### src/rtl/alu_mc_pkg.sv
// Shared ALU operation codes, FSM state encoding and iterative-datapath op selects for alu_mc.
package alu_mc_pkg;

  localparam logic [3:0] FUNC_ADD    = 4'd0;
  localparam logic [3:0] FUNC_SUB    = 4'd1;
  localparam logic [3:0] FUNC_AND    = 4'd2;
  localparam logic [3:0] FUNC_ORR    = 4'd3;
  localparam logic [3:0] FUNC_NOT    = 4'd4;
  localparam logic [3:0] FUNC_TCP    = 4'd5;
  localparam logic [3:0] FUNC_SHL1   = 4'd6;
  localparam logic [3:0] FUNC_SHR1   = 4'd7;
  localparam logic [3:0] FUNC_LHI    = 4'd8;
  localparam logic [3:0] FUNC_PASS_A = 4'd9;
  localparam logic [3:0] FUNC_PASS_B = 4'd10;
  localparam logic [3:0] FUNC_SHLN   = 4'd11;
  localparam logic [3:0] FUNC_SHRN   = 4'd12;
  localparam logic [3:0] FUNC_MUL    = 4'd13;

  localparam logic [1:0] ST_IDLE = 2'd0;
  localparam logic [1:0] ST_EXEC = 2'd1;
  localparam logic [1:0] ST_DONE = 2'd2;

  localparam logic [1:0] SM_SHL = 2'd0;
  localparam logic [1:0] SM_SHR = 2'd1;
  localparam logic [1:0] SM_MUL = 2'd2;

endpackage

### src/rtl/alu_mc_shiftmul.sv
// Iterative datapath: N-bit shifts one bit per cycle, shift-add multiply over WORD_SIZE cycles.
// last_o flags the final step; res_o is the value that step produces. Multiplier only with ALU_MC_MUL_EN.
module alu_mc_shiftmul
  import alu_mc_pkg::*;
#(
  parameter int WORD_SIZE = 16,
  parameter int SHAMT_W   = $clog2(WORD_SIZE)
) (
  input  logic                 clk,
  input  logic                 reset,
  input  logic                 start_i,
  input  logic [1:0]           op_i,
  input  logic [WORD_SIZE-1:0] a_i,
  input  logic [WORD_SIZE-1:0] b_i,
  output logic                 last_o,
  output logic [WORD_SIZE-1:0] res_o
);
  // One extra counter bit so a count of WORD_SIZE (multiply) fits without wrapping.
  localparam int CNT_W = SHAMT_W + 1;

  logic [CNT_W-1:0]     cnt_q, cnt_d;
  logic [1:0]           op_q, op_d;
  logic [WORD_SIZE-1:0] sh_q, sh_d;
  logic                 step;

  assign step   = !start_i && (cnt_q != '0);
  assign last_o = (cnt_q == CNT_W'(1));

  always_comb begin
    cnt_d = cnt_q;
    op_d  = op_q;
    sh_d  = sh_q;
    if (start_i) begin
      op_d  = op_i;
      sh_d  = a_i;
      cnt_d = (op_i == SM_MUL) ? CNT_W'(WORD_SIZE) : {1'b0, b_i[SHAMT_W-1:0]};
    end else if (step) begin
      cnt_d = cnt_q - CNT_W'(1);
      sh_d  = (op_q == SM_SHR) ? {sh_q[WORD_SIZE-1], sh_q[WORD_SIZE-1:1]}
                               : {sh_q[WORD_SIZE-2:0], 1'b0};
    end
  end

  always_ff @(posedge clk) begin
    if (reset) begin
      cnt_q <= '0;
      op_q  <= SM_SHL;
      sh_q  <= '0;
    end else begin
      cnt_q <= cnt_d;
      op_q  <= op_d;
      sh_q  <= sh_d;
    end
  end

`ifdef ALU_MC_MUL_EN
  // sh_q doubles as the left-shifting multiplicand; mpl_q feeds multiplier bits LSB first.
  logic [WORD_SIZE-1:0] prod_q, prod_d, mpl_q, mpl_d;

  always_comb begin
    prod_d = prod_q;
    mpl_d  = mpl_q;
    if (start_i) begin
      prod_d = '0;
      mpl_d  = b_i;
    end else if (step && (op_q == SM_MUL)) begin
      if (mpl_q[0]) prod_d = prod_q + sh_q;
      mpl_d = mpl_q >> 1;
    end
  end

  always_ff @(posedge clk) begin
    if (reset) begin
      prod_q <= '0;
      mpl_q  <= '0;
    end else begin
      prod_q <= prod_d;
      mpl_q  <= mpl_d;
    end
  end

  assign res_o = (op_q == SM_MUL) ? prod_d : sh_d;
`else
  logic unused_b_hi;
  assign unused_b_hi = ^b_i[WORD_SIZE-1:SHAMT_W];
  assign res_o       = sh_d;
`endif

endmodule

### src/rtl/alu_mc.sv
// Multi-cycle ALU with valid/ready handshake: single-cycle ops latency 1, SHLN/SHRN n+1, MUL WORD_SIZE+1.
// Result is held in DONE until out_ready; ALU_MC_MUL_EN enables the multiplier (code 13), else it is illegal.
module alu_mc
  import alu_mc_pkg::*;
#(
  parameter int WORD_SIZE = 16,
  parameter int SHAMT_W   = $clog2(WORD_SIZE)
) (
  input  logic                 clk,
  input  logic                 reset,
  input  logic                 in_valid,
  output logic                 in_ready,
  input  logic [WORD_SIZE-1:0] a,
  input  logic [WORD_SIZE-1:0] b,
  input  logic [3:0]           alu_code,
  output logic                 out_valid,
  input  logic                 out_ready,
  output logic [WORD_SIZE-1:0] c,
  output logic                 zero,
  output logic                 ovf,
  output logic                 err
);
  localparam int MSB = WORD_SIZE - 1;

  logic [1:0]           state_q, state_d;
  logic [WORD_SIZE-1:0] c_q, c_d;
  logic                 zero_q, zero_d, ovf_q, ovf_d, err_q, err_d;
  logic [WORD_SIZE-1:0] sum, diff, op_res, sm_res;
  logic                 op_ovf, op_err, op_multi, sm_start, sm_last;
  logic [1:0]           sm_op;
  logic [SHAMT_W-1:0]   shamt;

  assign sum   = a + b;
  assign diff  = a - b;
  assign shamt = b[SHAMT_W-1:0];

  always_comb begin
    op_res   = '0;
    op_ovf   = 1'b0;
    op_err   = 1'b0;
    op_multi = 1'b0;
    sm_op    = SM_SHL;
    case (alu_code)
      FUNC_ADD:    begin
        op_res = sum;
        op_ovf = (a[MSB] == b[MSB]) && (sum[MSB] != a[MSB]);
      end
      FUNC_SUB:    begin
        op_res = diff;
        op_ovf = (a[MSB] != b[MSB]) && (diff[MSB] != a[MSB]);
      end
      FUNC_AND:    op_res = a & b;
      FUNC_ORR:    op_res = a | b;
      FUNC_NOT:    op_res = ~a;
      FUNC_TCP:    op_res = -a;
      FUNC_SHL1:   op_res = {a[MSB-1:0], 1'b0};
      FUNC_SHR1:   op_res = {a[MSB], a[MSB:1]};
      FUNC_LHI:    op_res = b << 8;
      FUNC_PASS_A: op_res = a;
      FUNC_PASS_B: op_res = b;
      // A zero shift amount completes immediately with c=a.
      FUNC_SHLN:   begin
        op_res   = a;
        op_multi = (shamt != '0);
        sm_op    = SM_SHL;
      end
      FUNC_SHRN:   begin
        op_res   = a;
        op_multi = (shamt != '0);
        sm_op    = SM_SHR;
      end
`ifdef ALU_MC_MUL_EN
      FUNC_MUL:    begin
        op_multi = 1'b1;
        sm_op    = SM_MUL;
      end
`endif
      default:     op_err = 1'b1;
    endcase
  end

  always_comb begin
    state_d  = state_q;
    c_d      = c_q;
    zero_d   = zero_q;
    ovf_d    = ovf_q;
    err_d    = err_q;
    sm_start = 1'b0;
    case (state_q)
      ST_IDLE: if (in_valid) begin
        if (op_multi) begin
          state_d  = ST_EXEC;
          sm_start = 1'b1;
        end else begin
          state_d = ST_DONE;
          c_d     = op_res;
          zero_d  = (op_res == '0);
          ovf_d   = op_ovf;
          err_d   = op_err;
        end
      end
      ST_EXEC: if (sm_last) begin
        state_d = ST_DONE;
        c_d     = sm_res;
        zero_d  = (sm_res == '0);
        ovf_d   = 1'b0;
        err_d   = 1'b0;
      end
      ST_DONE: if (out_ready) state_d = ST_IDLE;
      default: state_d = ST_IDLE;
    endcase
  end

  always_ff @(posedge clk) begin
    if (reset) begin
      state_q <= ST_IDLE;
      c_q     <= '0;
      zero_q  <= 1'b0;
      ovf_q   <= 1'b0;
      err_q   <= 1'b0;
    end else begin
      state_q <= state_d;
      c_q     <= c_d;
      zero_q  <= zero_d;
      ovf_q   <= ovf_d;
      err_q   <= err_d;
    end
  end

  alu_mc_shiftmul #(
    .WORD_SIZE (WORD_SIZE),
    .SHAMT_W   (SHAMT_W)
  ) u_shiftmul (
    .clk     (clk),
    .reset   (reset),
    .start_i (sm_start),
    .op_i    (sm_op),
    .a_i     (a),
    .b_i     (b),
    .last_o  (sm_last),
    .res_o   (sm_res)
  );

  assign in_ready  = (state_q == ST_IDLE);
  assign out_valid = (state_q == ST_DONE);
  assign c         = c_q;
  assign zero      = zero_q;
  assign ovf       = ovf_q;
  assign err       = err_q;

endmodule

### config.mk
export PLATFORM = ihp-sg13g2
export DESIGN_NAME = alu_mc
export DESIGN_NICKNAME = d
export VERILOG_FILES = /design/src/rtl/alu_mc_pkg.sv /design/src/rtl/alu_mc_shiftmul.sv /design/src/rtl/alu_mc.sv
export SDC_FILE = /design/constraint.sdc
export NUM_CORES = 1
export LEC_CHECK = 0
export BUFFER_PORTS_ARGS = -buffer_cell sg13g2_buf_2
export CAP_MARGIN = 5
export CELL_PAD_IN_SITES_DETAIL_PLACEMENT = 2
export CELL_PAD_IN_SITES_GLOBAL_PLACEMENT = 2
export CORE_ASPECT_RATIO = 1.2
export CORE_MARGIN = 30
export CORE_UTILIZATION = 38
export CTS_CLUSTER_SIZE = 7
export DETAILED_ROUTE_END_ITERATION = 7
export PLACE_DENSITY_LB_ADDON = 0.1
export SYNTH_ARGS = -nofsm -noshare
export SYNTH_HDL_FRONTEND = slang
export SYNTH_SLANG_ARGS = --single-unit
### constraint.sdc
create_clock -name clk -period 2.4 [get_ports clk]
set_input_delay 0.36 -clock clk [delete_from_list [all_inputs] [get_ports clk]]
set_output_delay 0.36 -clock clk [all_outputs]
set_load 0.03 [all_outputs]
### ihp-sg13g2_excerpts/config.mk
# Some lines of ihp-sg13g2/config.mk
# The design's config.mk overrides what is set with ?=.
export DONT_USE_CELLS += \
sg13g2_lgcp_1 \
sg13g2_sighold \
sg13g2_slgcp_1 \
sg13g2_dfrbp_2
export CORE_MARGIN ?= 17.5
export PLACE_DENSITY ?= 0.65
export MIN_ROUTING_LAYER    ?= Metal2
export MAX_ROUTING_LAYER    ?= Metal5
### ihp-sg13g2_excerpts/tech.lef
# Some lines of ihp-sg13g2/lef/sg13g2_tech.lef
LAYER Metal2
  TYPE ROUTING ;
  DIRECTION VERTICAL ;
  PITCH 0.48 ;
  WIDTH 0.20 ;
END Metal2
LAYER Metal3
  TYPE ROUTING ;
  DIRECTION HORIZONTAL ;
  PITCH 0.42 ;
  WIDTH 0.20 ;
END Metal3
LAYER Metal4
  TYPE ROUTING ;
  DIRECTION VERTICAL ;
  PITCH 0.48 ;
  WIDTH 0.20 ;
END Metal4
LAYER Metal5
  TYPE ROUTING ;
  DIRECTION HORIZONTAL ;
  PITCH 0.42 ;
  WIDTH 0.20 ;
END Metal5
# Some lines of ihp-sg13g2/lef/sg13g2_stdcell.lef
SITE CoreSite
  CLASS CORE ;
  SIZE 0.48 BY 3.78 ;
END CoreSite
### ihp-sg13g2_excerpts/setRC.tcl
# Some lines of ihp-sg13g2/setRC.tcl
# Resistance in kohm and capacitance in pF, per um of wire. Final timing uses extracted values instead.
set_layer_rc -layer Metal2 -resistance 2.53519E-03 -capacitance 1.69121E-04
set_layer_rc -layer Metal3 -resistance 1.54329E-03 -capacitance 1.82832E-04
set_layer_rc -layer Metal4 -resistance 6.31424E-04 -capacitance 1.66454E-04
set_layer_rc -layer Metal5 -resistance 6.84051E-04 -capacitance 8.57431E-05
set_wire_rc -signal -resistance 2.07259E-03 -capacitance 1.73072E-04
set_wire_rc -clock -resistance 2.48603E-03 -capacitance 1.44812E-04
### ihp-sg13g2_excerpts/cells.lib
/* Excerpt of the cell library that the flow read, with its values unchanged. It holds, for a
   selection of cell families, the type with the most total area after synthesis (run 1). It also
   covers part of the worst setup path after synthesis (run 1). Delay tables are given for some arcs
   of that path, cut to the rows and columns near its slews and loads. Where several tables fit an
   arc's edges, the slowest sets its delay; tables that set no delay on this path are left out.
   Everything else is left out. */
/* ihp-sg13g2/lib/sg13g2_stdcell_typ_1p20V_25C.lib */
library (sg13g2_stdcell_typ_1p20V_25C) {
  delay_model : table_lookup;
  capacitive_load_unit (1,pf);
  leakage_power_unit : "1pW";
  time_unit : "1ns";
  voltage_unit : "1V";
  nom_temperature : 25;
  nom_voltage : 1.2;
  operating_conditions (sg13g2_stdcell_typ_1p20V_25C) {
    process : 1;
    temperature : 25;
    voltage : 1.2;
  }
  lu_table_template (TIMING_DELAY_7x7ds1) {
    variable_1 : input_net_transition;
    variable_2 : total_output_net_capacitance;
  }
  cell (sg13g2_a21oi_1) {
    area : 9.072;
    cell_leakage_power : 114.477;
    pin (Y) {
      direction : "output";
      function : "!((A1*A2)+B1)";
    }
    pin (A1) {
      direction : "input";
      capacitance : 0.00301392;
    }
    pin (A2) {
      direction : "input";
      capacitance : 0.00304949;
    }
    pin (B1) {
      direction : "input";
      capacitance : 0.00287829;
    }
  }
  cell (sg13g2_a221oi_1) {
    area : 14.5152;
    pin (Y) {
      direction : "output";
      function : "!((A1*A2)+(B1*B2)+C1)";
      timing () {
        related_pin : "A2";
        timing_sense : negative_unate;
        timing_type : combinational;
        when : "(A1 * B1 * !B2 * !C1)";
        cell_rise (TIMING_DELAY_7x7ds1) {
          index_1 ("0.0186, 0.0966");
          index_2 ("0.001, 0.0234");
          values ( \
            "0.118621, 0.318279", \
            "0.148888, 0.349803" \
          );
        }
      }
    }
    pin (A1) {
      direction : "input";
      capacitance : 0.00296655;
    }
    pin (A2) {
      direction : "input";
      capacitance : 0.00300247;
    }
    pin (B1) {
      direction : "input";
      capacitance : 0.00292453;
    }
    pin (B2) {
      direction : "input";
      capacitance : 0.00302059;
    }
    pin (C1) {
      direction : "input";
      capacitance : 0.0028559;
    }
  }
  cell (sg13g2_and4_1) {
    area : 14.5152;
    pin (X) {
      direction : "output";
      function : "(A*B*C*D)";
      timing () {
        related_pin : "D";
        timing_sense : positive_unate;
        timing_type : combinational;
        cell_rise (TIMING_DELAY_7x7ds1) {
          index_1 ("0.0186, 0.0966");
          index_2 ("0.001, 0.0234");
          values ( \
            "0.139669, 0.222515", \
            "0.167619, 0.250848" \
          );
        }
      }
    }
    pin (A) {
      direction : "input";
      capacitance : 0.00236977;
    }
    pin (B) {
      direction : "input";
      capacitance : 0.00249579;
    }
    pin (C) {
      direction : "input";
      capacitance : 0.00249119;
    }
    pin (D) {
      direction : "input";
      capacitance : 0.00249915;
    }
  }
  cell (sg13g2_buf_16) {
    area : 45.36;
    pin (X) {
      direction : "output";
      function : "A";
      timing () {
        related_pin : "A";
        timing_sense : positive_unate;
        timing_type : combinational;
        cell_rise (TIMING_DELAY_7x7ds1) {
          index_1 ("0.0186, 0.0966");
          index_2 ("0.001, 0.3744, 0.624");
          values ( \
            "0.0559696, 0.129942, 0.174003", \
            "0.09361, 0.168776, 0.212744" \
          );
        }
      }
    }
    pin (A) {
      direction : "input";
      capacitance : 0.0170499;
    }
  }
  cell (sg13g2_dfrbpq_1) {
    area : 48.9888;
    cell_leakage_power : 510.516;
    pin (Q) {
      direction : "output";
      function : "IQ";
    }
    pin (CLK) {
      direction : "input";
      capacitance : 0.00276968;
    }
    pin (D) {
      direction : "input";
      capacitance : 0.00141962;
    }
    pin (RESET_B) {
      direction : "input";
      capacitance : 0.00508666;
    }
    ff (IQ,IQN) {
      clear : "RESET_B'";
      clocked_on : "CLK";
      next_state : "D";
    }
  }
  cell (sg13g2_nand2_1) {
    area : 7.2576;
    cell_leakage_power : 81.2456;
    pin (Y) {
      direction : "output";
      function : "!(A*B)";
    }
    pin (A) {
      direction : "input";
      capacitance : 0.00288593;
    }
    pin (B) {
      direction : "input";
      capacitance : 0.00297812;
    }
  }
  cell (sg13g2_nand2b_2) {
    area : 14.5152;
    pin (Y) {
      direction : "output";
      function : "!(!A_N*B)";
      timing () {
        related_pin : "A_N";
        timing_sense : positive_unate;
        timing_type : combinational;
        cell_rise (TIMING_DELAY_7x7ds1) {
          index_1 ("0.0186, 0.0966");
          index_2 ("0.001, 0.0468");
          values ( \
            "0.0679004, 0.13623", \
            "0.107314, 0.176272" \
          );
        }
      }
    }
    pin (A_N) {
      direction : "input";
      capacitance : 0.00219968;
    }
    pin (B) {
      direction : "input";
      capacitance : 0.00561566;
    }
  }
  cell (sg13g2_nor2_1) {
    area : 7.2576;
    cell_leakage_power : 82.9235;
    pin (Y) {
      direction : "output";
      function : "!(A+B)";
    }
    pin (A) {
      direction : "input";
      capacitance : 0.00304068;
    }
    pin (B) {
      direction : "input";
      capacitance : 0.00291906;
    }
  }
  cell (sg13g2_nor3_2) {
    area : 16.3296;
    pin (Y) {
      direction : "output";
      function : "!(A+B+C)";
      timing () {
        related_pin : "B";
        timing_sense : negative_unate;
        timing_type : combinational;
        cell_fall (TIMING_DELAY_7x7ds1) {
          index_1 ("0.0186, 0.0966, 0.174");
          index_2 ("0.001, 0.0468, 0.078");
          values ( \
            "0.0259962, 0.0790378, 0.113762", \
            "0.0530125, 0.125909, 0.163097", \
            "0.0680966, 0.161696, 0.204908" \
          );
        }
      }
    }
    pin (A) {
      direction : "input";
      capacitance : 0.00575969;
    }
    pin (B) {
      direction : "input";
      capacitance : 0.0057518;
    }
    pin (C) {
      direction : "input";
      capacitance : 0.00557185;
    }
  }
  cell (sg13g2_o21ai_1) {
    area : 9.072;
    cell_leakage_power : 126.64;
    pin (Y) {
      direction : "output";
      function : "!((A1+A2)*B1)";
      timing () {
        related_pin : "A2";
        timing_sense : negative_unate;
        timing_type : combinational;
        cell_rise (TIMING_DELAY_7x7ds1) {
          index_1 ("0.0186, 0.0966, 0.174");
          index_2 ("0.001, 0.0234");
          values ( \
            "0.0584838, 0.216364", \
            "0.0878974, 0.251992", \
            "0.108542, 0.286795" \
          );
        }
      }
    }
    pin (A1) {
      direction : "input";
      capacitance : 0.00337155;
    }
    pin (A2) {
      direction : "input";
      capacitance : 0.0033406;
    }
    pin (B1) {
      direction : "input";
      capacitance : 0.00320963;
    }
  }
}
; ---- Yosys cells after proc, flatten, opt, wreduce, memory -nomap -nowiden
; Cells that the tools add are included.
[totals]
register_bits = 44
inputBits = 40
out_inout_bits = 21
[classes]
add_sub_neg = 4
eq_ne = 25
mux = 34
n_bitwise = 3
reduce_logical = 17
[op_table]
columns = operator, count
row1 = one-hot mux 16 bit (11 select lines), 1
row2 = two-way mux 16 bit, 6
row3 = zero test 16 bit, 2
row4 = one-hot mux 16 bit (2 select lines), 1
row5 = "== test 4 bit, second input constant", 5
row6 = adder 16 bit, 1
row7 = AND 16 bit, 1
row8 = "== test 4 x 3 -> 1 bit, second input constant", 4
row9 = negation 16 bit, 1
row10 = NOT 16 bit, 1
row11 = bitwise OR 16 bit, 1
row12 = subtractor 16 bit, 1
row13 = two-way mux 5 bit, 3
row14 = two-way mux 1 bit, 14
row15 = OR reduction 13 bit, 1
row16 = "== test 4 x 2 -> 1 bit, second input constant", 2
row17 = two-way mux 2 bit, 4
row18 = one-hot mux 1 bit (2 select lines), 4
row19 = "!= test 2 bit, second input constant", 3
row20 = one-hot mux 2 bit (3 select lines), 1
row21 = "== test 5 x 1 -> 1 bit, second input constant", 1
row22 = nonzero test 5 bit, 1
row23 = "subtractor 5 x 1 -> 5 bit, second input constant", 1
row24 = "== test 2 x 1 -> 1 bit, second input constant", 2
row25 = 16 further kinds, 21

; ---- Depth between registers and ports, before layout
; Gate-level depths: netlist (run 1).
[depth]
word_depth = 13
ltp_mapped = 15
depth_no_buf = 12

; ---- Hierarchy
; Synthesis (run 1) repeated with hierarchy kept, for this count alone.
[unflattened]
hier_cells = 1001
area_unflattened_um2 = 11335.2
[modules_own_cells]
columns = mod, instances, cells_each, area_each_um2
row1 = alu_mc, 1, 818, 8650.1
row2 = alu_mc_shiftmul, 1, 183, 2685.2

; ---- Least setup slack after synthesis (run 1)
; No wires, ideal clock.
[synth_path]
kind = input-to-reg
start = in b[6]
end = reg zero_q (netlist: zero)
setup_time_ns = 0.129
arrival_time_ns = 1.943
t_required_ns = 2.271
path_slack_ns = 0.328
path_stages = 14
n_path_buf = 2
cell_sequence = buf_16 nand2b_2 and4_1 nor3_2 a221oi_1 a21o_2 nand3_1 a221oi_1 buf_4 nand3b_1 nand4_1 nor4_2 nand4_1 o21ai_1
[synth_via]
elab_chain_len = 6
[synth_lines]
columns = item, line_no
row1 = "start, declared", alu_mc.sv:14  ; input logic [WORD_SIZE-1:0] b,
row2 = "adder 16 bit, or another cell as far along", alu_mc.sv:33  ; assign sum = a + b;
row3 = one-hot mux 16 bit (11 select lines) *, alu_mc.sv:43  ; case (alu_code)
row4 = zero test 16 bit *, alu_mc.sv:97  ; zero_d = (op_res == '0);
row5 = two-way mux 1 bit *, alu_mc.sv:91  ; if (op_multi) begin
row6 = two-way mux 1 bit *, alu_mc.sv:90  ; ST_IDLE: if (in_valid) begin
row7 = one-hot mux 1 bit (2 select lines) *, alu_mc.sv:89  ; case (state_q)
row8 = "end signal, assigned", alu_mc.sv:124  ; zero_q <= zero_d;
row9 = "end, declared", alu_mc.sv:27  ; logic zero_q, zero_d, ovf_q, ovf_d, err_q, err_d;
; Mark *: on every way between the ends. The rest lies on a longest branch, timed or not. The select of a mux whose other input is x is not followed.
; A chain may end at the register's enable or synchronous reset.

; ---- Worst setup path in the final report (run 1)
[layout_path]
start = in alu_code[3]
end = reg zero_q (netlist: zero)
[layout_via]
elab_chain_len = 13
[layout_lines]
columns = item, line_no
row1 = "start, declared", alu_mc.sv:15  ; input logic [3:0] alu_code,
row2 = == test 4 bit, alu_mc.sv:43
row3 = OR reduction 2 bit (no line), --
row4 = two-way mux 1 bit, --
row5 = two-way mux 1 bit, alu_mc.sv:91
row6 = two-way mux 1 bit, alu_mc.sv:90
row7 = two-way mux 1 bit, alu_mc.sv:89
row8 = zero test 1 bit, alu_mc_shiftmul.sv:26  ; assign step = !start_i && (cnt_q != '0);
row9 = logical AND 1 bit, alu_mc_shiftmul.sv:26
row10 = two-way mux 16 bit, alu_mc_shiftmul.sv:37  ; end else if (step) begin
row11 = two-way mux 16 bit, alu_mc_shiftmul.sv:33  ; if (start_i) begin
row12 = zero test 16 bit, alu_mc.sv:105  ; zero_d = (sm_res == '0);
row13 = two-way mux 1 bit, alu_mc.sv:102  ; ST_EXEC: if (sm_last) begin
row14 = one-hot mux 1 bit (2 select lines), alu_mc.sv:89
; Parallel ways exist; a longest one is shown, timed or not. The select of a mux whose other input is x is not followed.

; ---- Cells and area after synthesis (run 1), for the excerpt's cell types
[synth_cells_by_type]
columns = cell_type, count, area_um2
row1 = dfrbpq_1, 43, 2106.5
row2 = a21oi_1, 101, 916.3
row3 = nor2_1, 106, 769.3
row4 = o21ai_1, 77, 698.5
row5 = nand2_1, 90, 653.2
row6 = a221oi_1, 31, 450.0
row7 = and4_1, 8, 116.1
row8 = buf_16, 2, 90.7
row9 = nor3_2, 3, 49.0
row10 = nand2b_2, 2, 29.0
row11 = other types (30), 458, 4723.8
row12 = total, 921, 10602.4

; ---- Worst setup path after synthesis (run 1), arc by arc
; No wires, ideal clock.
[synth_launch]
kind = input-to-reg
port_arrival_ns = 0.3600
[synth_arcs]
columns = cell_type, pins, edge_in_out, input_transition_ns, fanout, load_cap_pF, cell_delay_ns, t_out_ns
row1 = buf_16, A to X, rise to rise, 0.0000, 8, 0.0327, 0.0532, 0.4132
row2 = nand2b_2, A_N to Y, rise to rise, 0.0213, 3, 0.0086, 0.0806, 0.4938
row3 = and4_1, D to X, rise to rise, 0.0355, 2, 0.0083, 0.1727, 0.6665
row4 = nor3_2, B to Y, rise to fall, 0.0592, 3, 0.0086, 0.0505, 0.7170
row5 = a221oi_1, A1 to Y, fall to rise, 0.0492, 2, 0.0058, 0.1615, 0.8785
row6 = a21o_2, A1 to X, rise to rise, 0.1429, 4, 0.0121, 0.1595, 1.0380
row7 = nand3_1, C to Y, rise to fall, 0.0458, 1, 0.0030, 0.0781, 1.1161
row8 = a221oi_1, A2 to Y, fall to rise, 0.0550, 1, 0.0039, 0.1583, 1.2744
row9 = buf_4, A to X, rise to rise, 0.1185, 8, 0.0244, 0.1405, 1.4149
row10 = nand3b_1, A_N to Y, rise to rise, 0.0452, 1, 0.0031, 0.0724, 1.4873
row11 = nand4_1, B to Y, rise to fall, 0.0342, 2, 0.0085, 0.1364, 1.6238
row12 = nor4_2, D to Y, fall to rise, 0.1342, 1, 0.0031, 0.1084, 1.7322
row13 = nand4_1, C to Y, rise to fall, 0.1025, 1, 0.0032, 0.1238, 1.8560
row14 = o21ai_1, A2 to Y, fall to rise, 0.0870, 1, 0.0014, 0.0873, 1.9433
[synth_capture]
arrival_time_ns = 1.9433
t_required_ns = 2.2708
path_slack_ns = 0.3275

==> impl_metrics.tcl, run 1 <==
set metrics [dict create \
    cts_hold_buf 0 \
    grt_max_degree 9 \
    drive_above_1_share_pct 9.74 \
    yosysTopAreaCellShare_pct 19.9 \
    grt-ovfl-total 0 \
    yosysSeqAreaShare_pct 19.9 \
    worst_slew_pin_slew_ps 407 \
    fin_crit_ps 2300 \
    yosysTopAreaCell "dfrbpq_1" \
    fin_tns_setup_ps 0 \
    crit_family "simple AND/OR/NAND/NOR gates" \
    setup.worst_path.start_class "input pin" \
    grt_use_total_pct 8.91 \
    cap_violations 0 \
    initial_utilization_pct 38.4 \
    ant_nets 0 \
    ioPinCount 61 \
    drc 0 \
    critPathMaxStageDelay_ps 260 \
    num_rows 48 \
    root_buffer "buf_8" \
    cts.sinks 43 \
    dieArea_sq_mm 0.0516 \
    required_ps 2450 \
    clock.fmax_mhz 435 \
    peakVddDrop_mv 3.03 \
    worstHoldPathCells 2 \
    core_area_sq_mm 0.0276 \
    grt_pass1_vias 7449 \
    synthMuxAreaShare_pct 2.07 \
    antenna_found_initial 0 \
    hp-start "c[6]" \
    ys_warn_count 1 \
    p_leak_nw 986 \
    clkTransAtPathRegs_ps 30 \
    placed_cells 1081 \
    via_per_inst 6.55 \
    final_cells 1099 \
    synth_xor_area_share_pct 2.05 \
    placed_cell_area_sq_mm 0.0116 \
    cts_buffers 9 \
    synth_area_sq_mm 0.0106 \
    grt_pass1_wl_mm 53.4 \
    worstPathMaxFanout 8 \
    gp_routability_congestion 0.520 \
    slew_viol_final 0 \
    worstSkewPairLatency_ps 180 \
    synthCells 921 \
    synth_cell_types 40 \
    ys.flop_type "dfrbpq_1" \
    h-tree-depth 3 \
    fin_nets 1136 \
    synth_area_leaders "dfrbpq_1 20%, a21oi_1 8.6%, nor2_1 7.3%" \
    reg2reg_from "u_shiftmul.cnt_q[1]" \
    cts.path.max_buffers 2 \
    fill_cells 2067 \
    ff2ff_path_depth 13 \
    dr_total_vias 7197 \
    crit_chain "buf_2, buf_1, nor3_1, nand2_1, a21oi_1, nand3b_1, a221oi_1, nand4_1, nor3_1, nand3_1, nor4_2, nand4_1, o21ai_1" \
    post-route-cell-area_sq_mm 0.0119 \
    cp_data_arrival_time_ps 2340 \
    diodes 0 \
    r2r-end "zero" \
    critical_path_class "in -> reg" \
    cp_num_buf_inv 2 \
    whs_endpoint "c[6]" \
    power_density_mw_per_mm2 212 \
    hp-class "reg -> reg" \
    critPathLaunch "alu_code[3]" \
    num_tap_cells 0 \
    io_buffers 60 \
    wl_per_cell_microns 31.9 \
    hold_violations 0 \
    finalCritPeriodShare_pct 95.7 \
    dp_hpwl_mm 29.4 \
    maxSlewHeadroom_pct 83.8 \
    drt-pass1-iter-count 5 \
    synth_comb_area_leader "simple AND/OR/NAND/NOR gates" \
    syn_area_per_cell_sq_um 11.5 \
    finClkSkew_ps 3.53 \
    ys_seq_elements 43 \
    fp.dieH_microns 243 \
    r2r_setup_slack_ps 220 \
    endpoint_kind "register" \
    status "complete, no violations" \
    routed_wl_mm 35.0 \
    die_x_microns 212 \
    setup_violations 0 \
    yosys.area_share.simple_pct 39.0 \
    synth_compound_area_share_pct 24.8 \
    area_delta_synth_final_pct 11.8 \
    drv_fanout 0 \
    drtIter0Drc 459 \
    cts_tree "done" \
    cp_slowest_cell "a221oi_1" \
]
[cells in the final DEF (no fill, tap or decap), drive strengths merged, types with 24 or more instances in the layout]
| master | n |
|---|---|
| nand2 | 91 |
| a221oi | 31 |
| nor2b | 41 |
| o21ai | 77 |
| inv | 45 |
| a21oi | 101 |
| a21o | 24 |
| dfrbpq | 43 |
| nor2 | 106 |
| tiehi | 43 |
| nor3 | 39 |
| a22oi | 24 |
| nand3 | 43 |
| nand2b | 26 |
| buf | 227 |
[worst reg2reg max path: stages (launching register included)]
cell      delay [ps]
dfrbpq_1         220
nor4_2           170
nor2b_1          350
buf_1            200
nor2_1            60
a21oi_1          120
o21ai_1          100
nor4_1           190
buf_2            130
nand3_1           80
nor3_1           190
a21oi_1           70
or2_1            120
o21ai_1           40
[report_power, final]
part / total [mW] / internal (mW) / switching [mW]
registers: 1.08 / 1.05 / 0.0346
logic: 0.948 / 0.352 / 0.596
clock network: 0.483 / 0.282 / 0.201
total: 2.52 / 1.68 / 0.831
[worst max path at each step]
| stage | end | slack (ps) | cells after the start |
|---|---|---|---|
| 2_1_floorplan | zero | 330 | 14 |
| 3_3_place_gp | zero | -100 | 14 |
| 3_5_place_dp | zero | -160 | 14 |
| 4_1_cts | zero | 30 | 14 |
| 5_1_grt | zero | -20 | 13 |
| 6_report | zero | 100 | 13 |
[synthesized netlist by cell type (2+ instances only)]
library cell / n
nor3_1: 36
or4_1: 6
buf_1: 57
buf_8: 12
a22oi_1: 24
buf_2: 17
inv_1: 37
buf_16: 2
nor3_2: 3
inv_4: 2
buf_4: 8
nor2b_1: 41
xnor2_1: 8
nand2b_2: 2
nand3b_1: 14
nand3_1: 43
dfrbpq_1: 43
o21ai_1: 77
and3_2: 2
a21oi_1: 101
nor4_1: 10
nand2_1: 90
and2_1: 18
nand2b_1: 24
a221oi_1: 31
and3_1: 5
a21o_1: 23
xor2_1: 7
and4_1: 8
or3_1: 8
or2_1: 17
nand4_1: 19
mux2_1: 10
nor4_2: 5
nor2_1: 106
[registers in the layout (all words and copies together) (netlist names)]
name              count
ovf                   1
c                    16
zero                  1
err                   1
state_q               2
u_shiftmul.sh_q      16
u_shiftmul.op_q       1
u_shiftmul.cnt_q      5
[cell type report]
| type | instances | area (sq um) | share of cell area, % |
|---|---|---|---|
| Multi-Input combinational cell | 741 | 7210 | 60.8 |
| Sequential cell | 43 | 2110 | 17.8 |
| Timing Repair Buffer | 218 | 1760 | 14.8 |
| Tie cell | 43 | 312 | 2.63 |
| Inverter | 40 | 230 | 1.94 |
| Clock buffer | 9 | 212 | 1.79 |
| Clock inverter | 5 | 27.2 | 0.230 |
[metal layers]
layer | vias up | wire, microns | GRT usage, % | part of all wire, %
Metal2 | 3476 | 19700 | 24.2 | 56
Metal4 | 0 | 1200 | 0.317 | 3.4
Metal5 | - | 0 | 0 | 0
Metal1 | 3563 | - | - | -
Metal3 | 158 | 14100 | 12.4 | 40
[repair_timing]
| action | CTS | global route |
|---|---|---|
| gates resized for setup | 0 | 2 |
| setup endpoints to repair | 0 | 1 |
| setup buffers | 0 | 4 |
[cell families after synthesis]
kind of cell,after synthesis
AND/OR/NAND/NOR,458
AO/OA/AOI/OAI,257
buffers and inverters,136
flip-flops,43
XOR/XNOR,15
multiplexers,11
other,1
[metrics by stage]
stage | utilization [%] | total power, mW | worst slack [ps] | hold slack, ps
6_report | 42.9 | 2.52 | 103 | 300
5_1_grt | 42.9 | 2.65 | -22.0 | 324
4_1_cts | 42.8 | 2.51 | 29.0 | 305
3_5_place_dp | 41.9 | 2.02 | -161 | 292
3_3_place_gp | 41.9 | 1.98 | -104 | 291
2_1_floorplan | - | 1.72 | 328 | 280
Power figures use the tool's default switching activity.
==> run 2, diff against run 1 <==
--- a/config.mk
+++ b/config.mk
@@ -14,7 +14,9 @@
 export CORE_UTILIZATION = 38
 export CTS_CLUSTER_SIZE = 7
 export DETAILED_ROUTE_END_ITERATION = 7
+export GPL_TIMING_DRIVEN = 0
 export PLACE_DENSITY_LB_ADDON = 0.1
+export RECOVER_POWER = 100
 export SYNTH_ARGS = -nofsm -noshare
 export SYNTH_HDL_FRONTEND = slang
 export SYNTH_SLANG_ARGS = --single-unit
==> run 2 against run 1 <==
The run now ends with negative setup slack unresolved. Flip-flop and latch count is the same. Worst setup slack lost 110 ps. Via count grew 6.3%. Worst hold slack lost 1.7 ps. Cell count grew 3.4%.
==> impl_metrics.tcl, run 2 (same netlist as run 1, synthesis figures left out) <==
set metrics [dict create \
    slew_viol_final 0 \
    initial_utilization_pct 38.4 \
    drtIter0Drc 551 \
    gp_routability_congestion 0.518 \
    root_buffer "buf_8" \
    drt-pass1-iter-count 4 \
    cp_data_arrival_time_ps 2460 \
    crit_top_cell "buf_2" \
    most-common-layout-cells "162 x buf_1, 101 x nor2_1, 97 x a21oi_1" \
    wl_per_cell_microns 34.9 \
    register_area_sq_mm 0.00211 \
    endpoint_kind "register" \
    io_buffers 36 \
    p_leak_nw 950 \
    grt_pass1_wl_mm 57.6 \
    fin_ws_ps -8.84 \
    h-tree-depth 3 \
    crit_chain "buf_2, buf_2, buf_2, inv_1, nand2_1, buf_1, buf_4, nor3_1, a221oi_1, nand3_1, buf_4, nor3_1, nand3_1, nor4_2, nand4_1, o21ai_1" \
    worstSkewPairLatency_ps 180 \
    ioPinCount 61 \
    drv_fanout 0 \
    violations "negative setup slack" \
    fin_tns_setup_ps -8.84 \
    clock.fmax_mhz 415 \
    rsz0062_at_grt "yes" \
    fin_nets 1173 \
    multiInputGateArea_sq_mm 0.00731 \
    drive_above_1_share_pct 12.4 \
    die_x_microns 212 \
    cp_slowest_cell "buf_1" \
    num_rows 48 \
    dr_total_vias 7651 \
    critPathMaxStageDelay_ps 210 \
    worst_slew_pin_slew_ps 388 \
    power_density_mw_per_mm2 205 \
    grt_max_degree 9 \
    cts_tree "done" \
    area_delta_synth_final_pct 20.3 \
    antenna_found_initial 0 \
    finalCritPeriodShare_pct 100 \
    status "complete, but fails checks" \
    worstPathMaxFanout 8 \
    dp_hpwl_mm 32.3 \
    final_common_cell "buf_1" \
    utilization_pct 46.2 \
    cts.sinks 43 \
    grt-ovfl-total 0 \
    diodes 0 \
    hp-class "reg -> reg" \
    finClkSkew_ps 3.08 \
    routed_wl_mm 39.7 \
    required_ps 2450 \
    grt_use_total_pct 9.90 \
    fp.dieH_microns 243 \
    fill_cells 2015 \
    holdWs_ps 298 \
    via_per_inst 6.74 \
    core_area_sq_mm 0.0276 \
    drc 0 \
    peakVddDrop_mv 3.23 \
    ant_nets 0 \
    preCtsSetupSlack_ps -724 \
    cts_buffers 9 \
    dieArea_sq_mm 0.0516 \
    setup.worst_path.start_class "input pin" \
    critical_path_class "in -> reg" \
    hold_violations 0 \
    cts_hold_buf 0 \
    clkTransAtPathRegs_ps 30 \
    cap_violations 0 \
    cts.path.max_buffers 2 \
    p_total_mw 2.62 \
    num_tap_cells 0 \
    grt_pass1_vias 7567 \
    fin_crit_ps 2410 \
    setup_violations 1 \
    maxSlewHeadroom_pct 84.5 \
]
==> run 2: cell types whose count changed in the layout (fill, tap and decap cells not counted), moves of 3 or more <==
| cell | previous run | this run |
|---|---|---|
| buf_8 | 11 | 31 |
| nor3_1 | 36 | 32 |
| nor2b_2 | 0 | 3 |
| a21oi_2 | 0 | 4 |
| buf_1 | 138 | 162 |
| nor3_2 | 3 | 7 |
| buf_16 | 0 | 3 |
| nor2_1 | 106 | 101 |
| buf_2 | 78 | 48 |
| nor2_2 | 0 | 5 |
| buf_4 | 0 | 20 |
| a21oi_1 | 101 | 97 |
| nor2b_1 | 41 | 38 |
==> run 2: stage by stage <==
stage                     instances  instance area (sq um)
final                          1136                  12800
after global routing           1136                  12800
after CTS                      1094                  12200
after detailed placement       1069                  11700
after global placement          999                  11200
after floorplan                 963                  10900
==> run 2: final cells by class <==
cell class	instances	share of cell area, %
buffer	96	8.50
clock buffer	9	1.66
clock inverter	5	0.213
inverter	40	1.82
multi-input combinational	741	57.3
sequential	43	16.5
tie	43	2.45
timing repair buffer	159	11.5
==> run 2: routing by layer <==
| layer | routed length, microns | up-vias | track usage, % |
|---|---|---|---|
| Metal5 | 7 | - | 0 |
| Metal4 | 2350 | 3 | 0.419 |
| Metal3 | 15500 | 287 | 13.7 |
| Metal2 | 21800 | 3707 | 27.0 |
| Metal1 | - | 3654 | - |
==> run 2: report_power, final <==
| group | switching (mW) | total [mW] | internal (mW) |
|---|---|---|---|
| clock network | 0.195 | 0.477 | 0.282 |
| registers | 0.0236 | 1.07 | 1.05 |
| logic | 0.664 | 1.07 | 0.402 |
==> run 2: critical path, delay by kind of cell <==
kind / cells / cell delay (ps)
buffers and inverters: 7 / 980
and+or+nand+nor: 7 / 850
AOI/OAI and AO/OA: 2 / 270
==> run 2: path summary, 6_finish.rpt <==
path	end	from	depth (start not counted)	slack [ps]
setup / recovery	zero	alu_code[1]	16	-9
hold / removal	c[11]	c[11]	2	300
setup reg to reg	zero	u_shiftmul.cnt_q[1]	14	130
hold reg to reg	c[11]	c[11]	2	300
==> run 2: timing repair <==
item / CTS / global route
endpoints found under the setup margin: 12 / 11
resized for setup: 29 / 53
setup buffers: 11 / 42
pin swaps: 9 / 47
==> run 3, diff against run 2 <==
--- a/config.mk
+++ b/config.mk
@@ -11,12 +11,13 @@
 export CELL_PAD_IN_SITES_GLOBAL_PLACEMENT = 2
 export CORE_ASPECT_RATIO = 1.2
 export CORE_MARGIN = 30
-export CORE_UTILIZATION = 38
+export CORE_UTILIZATION = 40
 export CTS_CLUSTER_SIZE = 7
 export DETAILED_ROUTE_END_ITERATION = 7
 export GPL_TIMING_DRIVEN = 0
 export PLACE_DENSITY_LB_ADDON = 0.1
 export RECOVER_POWER = 100
+export REMOVE_ABC_BUFFERS = 1
 export SYNTH_ARGS = -nofsm -noshare
 export SYNTH_HDL_FRONTEND = slang
 export SYNTH_SLANG_ARGS = --single-unit
==> constraint.sdc (replaced) <==
create_clock -name clk -period 3.1 [get_ports clk]
set_input_delay 0.465 -clock clk [delete_from_list [all_inputs] [get_ports clk]]
set_output_delay 0.465 -clock clk [all_outputs]
set_load 0.03 [all_outputs]
==> run 3 against run 2 <==
Routed wire length is 6.6% lower. Cell area decreased by 9.6%. Largest cell class unchanged. Power fell by 26%. Worst hold slack got worse by 5.9 ps. Count of clock-buffer cells in the layout stayed put. Via count shrank 4.2%. The run now ends clean. Critical path depth did not move. Die area fell by 3.7%. Highest routed layer is now Metal4. Flip-flop and latch count did not move. Combinational power decreased by 33%.
==> impl_metrics.tcl, run 3 (same netlist as run 1, synthesis figures left out) <==
set metrics [dict create \
    cts_hold_buf 0 \
    clkTransAtPathRegs_ps 30 \
    finClkSkew_ps 3.54 \
    clock.fmax_mhz 340 \
    status "complete, no violations" \
    power_frac_comb_pct 37.1 \
    slew_viol_final 0 \
    p_total_mw 1.93 \
    fin_crit_ps 2940 \
    placed_cells 1045 \
    fin_nets 1105 \
    worstPathMaxFanout 8 \
    routed_wl_mm 37.0 \
    gp_routability_congestion 0.524 \
    ioPinCount 61 \
    h-tree-depth 3 \
    cap_violations 0 \
    diodes 0 \
    hp-start "c[11]" \
    drtIter0Drc 598 \
    maxSlewHeadroom_pct 81.2 \
    clkPwrFrac_pct 19.5 \
    holdWs_ps 293 \
    wl_per_cell_microns 34.7 \
    fill_cells 1998 \
    hold_violations 0 \
    grt_use_total_pct 9.83 \
    grt_pass1_wl_mm 55.9 \
    ff2ff_path_depth 17 \
    grt-ovfl-total 0 \
    cp_slowest_cell "a221oi_1" \
    fp.dieH_microns 238 \
    setup_violations 0 \
    drc 0 \
    crit_top_cell "a221oi_1" \
    critical_path_class "in -> reg" \
    fin_tns_setup_ps 0 \
    switchingPower_uw 654 \
    placed_cell_area_sq_mm 0.0113 \
    core_area_sq_mm 0.0264 \
    num_tap_cells 0 \
    final_cells 1068 \
    area_delta_synth_final_pct 8.83 \
    peakVddDrop_mv 2.38 \
    cts.sinks 43 \
    ant_nets 0 \
    critPathLaunch "a[4]" \
    die_x_microns 209 \
    drt-pass1-iter-count 5 \
    reg2reg_from "state_q[0]" \
    worstHoldPathCells 2 \
    setup.worst_path.start_class "input pin" \
    hp-class "reg -> reg" \
    switching_share_pct 33.9 \
    power_density_mw_per_mm2 167 \
    p_leak_nw 919 \
    rsz0062_at_grt "no" \
    root_buffer "buf_8" \
    worstSkewPairLatency_ps 180 \
    grt_pass1_vias 7305 \
    post-route-cell-area_sq_mm 0.0115 \
    cts.path.max_buffers 2 \
    dieArea_sq_mm 0.0497 \
    cp_data_arrival_time_ps 2990 \
    critPathMaxStageDelay_ps 330 \
    cts_tree "done" \
    utilization_pct 43.8 \
    dr_total_vias 7329 \
    initial_utilization_pct 40.2 \
    power_frac_seq_pct 43.4 \
    drv_fanout 0 \
    grt_max_degree 9 \
    finalCritPeriodShare_pct 94.8 \
    r2r_setup_slack_ps 400 \
    power.internal_mw 1.28 \
    cts_buffers 9 \
    antenna_found_initial 0 \
    crit_chain "buf_2, buf_1, buf_1, nand2b_2, a221oi_1, nor3_2, a221oi_1, a21o_2, nand3_1, a221oi_1, buf_2, nand3b_1, nand3_1, nor4_2, nand4_1, o21ai_1" \
    preCtsSetupSlack_ps -286 \
    io_buffers 60 \
    endpoint_kind "register" \
    dp_hpwl_mm 30.8 \
    fin_ws_ps 162 \
    via_per_inst 6.86 \
    whs_endpoint "c[11]" \
    r2r-end "zero" \
    required_ps 3150 \
    most-common-layout-cells "146 x buf_1, 105 x nor2_1, 101 x a21oi_1" \
    worst_slew_pin_slew_ps 472 \
    drive_above_1_share_pct 6.55 \
    num_rows 47 \
    final_common_cell "buf_1" \
]
run 3: changes by cell type in the layout (fill, tap and decap cells not counted), moves of 7 or more:
cell   previous run  this run
buf_8            31         9
buf_2            48        41
buf_4            20         0
buf_1           162       146
run 3: how the worst max path moves through the flow:
stage	end
CTS	zero
detailed placement	zero
floorplan	zero
finish	zero
global placement	zero
global route	zero
run 3: cell type report:
type / count / area [sq um] / area share, %
Multi-Input combinational cell: 741 / 7220 / 62.6
Sequential cell: 43 / 2110 / 18.3
Timing Repair Buffer: 187 / 1430 / 12.4
Tie cell: 43 / 312 / 2.70
Inverter: 40 / 230 / 2.00
Clock buffer: 9 / 212 / 1.84
Clock inverter: 5 / 27.2 / 0.236
run 3: metal layers:
layer	GRT usage [%]	share of wire [%]	wire, microns	up-vias
Metal4	0.0609	4.5	1660	0
Metal2	26.8	55	20500	3569
Metal3	13.7	40	14900	239
Metal5	0	0	0	-
Metal1	-	-	-	3521
run 3: power groups by stage:
| stage | Combinational (mW) | Sequential (mW) | Clock [mW] |
|---|---|---|---|
| after CTS | 0.710 | 0.837 | 0.382 |
| after global placement | 0.595 | 0.842 | 0 |
| final | 0.717 | 0.837 | 0.377 |
| after detailed placement | 0.704 | 0.844 | 0 |
| after global routing | 0.793 | 0.841 | 0.403 |
| after floorplan | 0.382 | 0.854 | 0 |
run 3: timing repair:
action / 4_1_cts / 5_1_grt
gates resized for setup: 0 / 6
pin swaps: 1 / 5
endpoints found under the setup margin: 1 / 2
setup buffers: 2 / 7
run 3: critical path: cells and delay by family:
| kind | cells | cell delay, ps |
|---|---|---|
| compound gates | 5 | 1060 |
| simple gates | 7 | 830 |
| buf+inv | 4 | 610 |
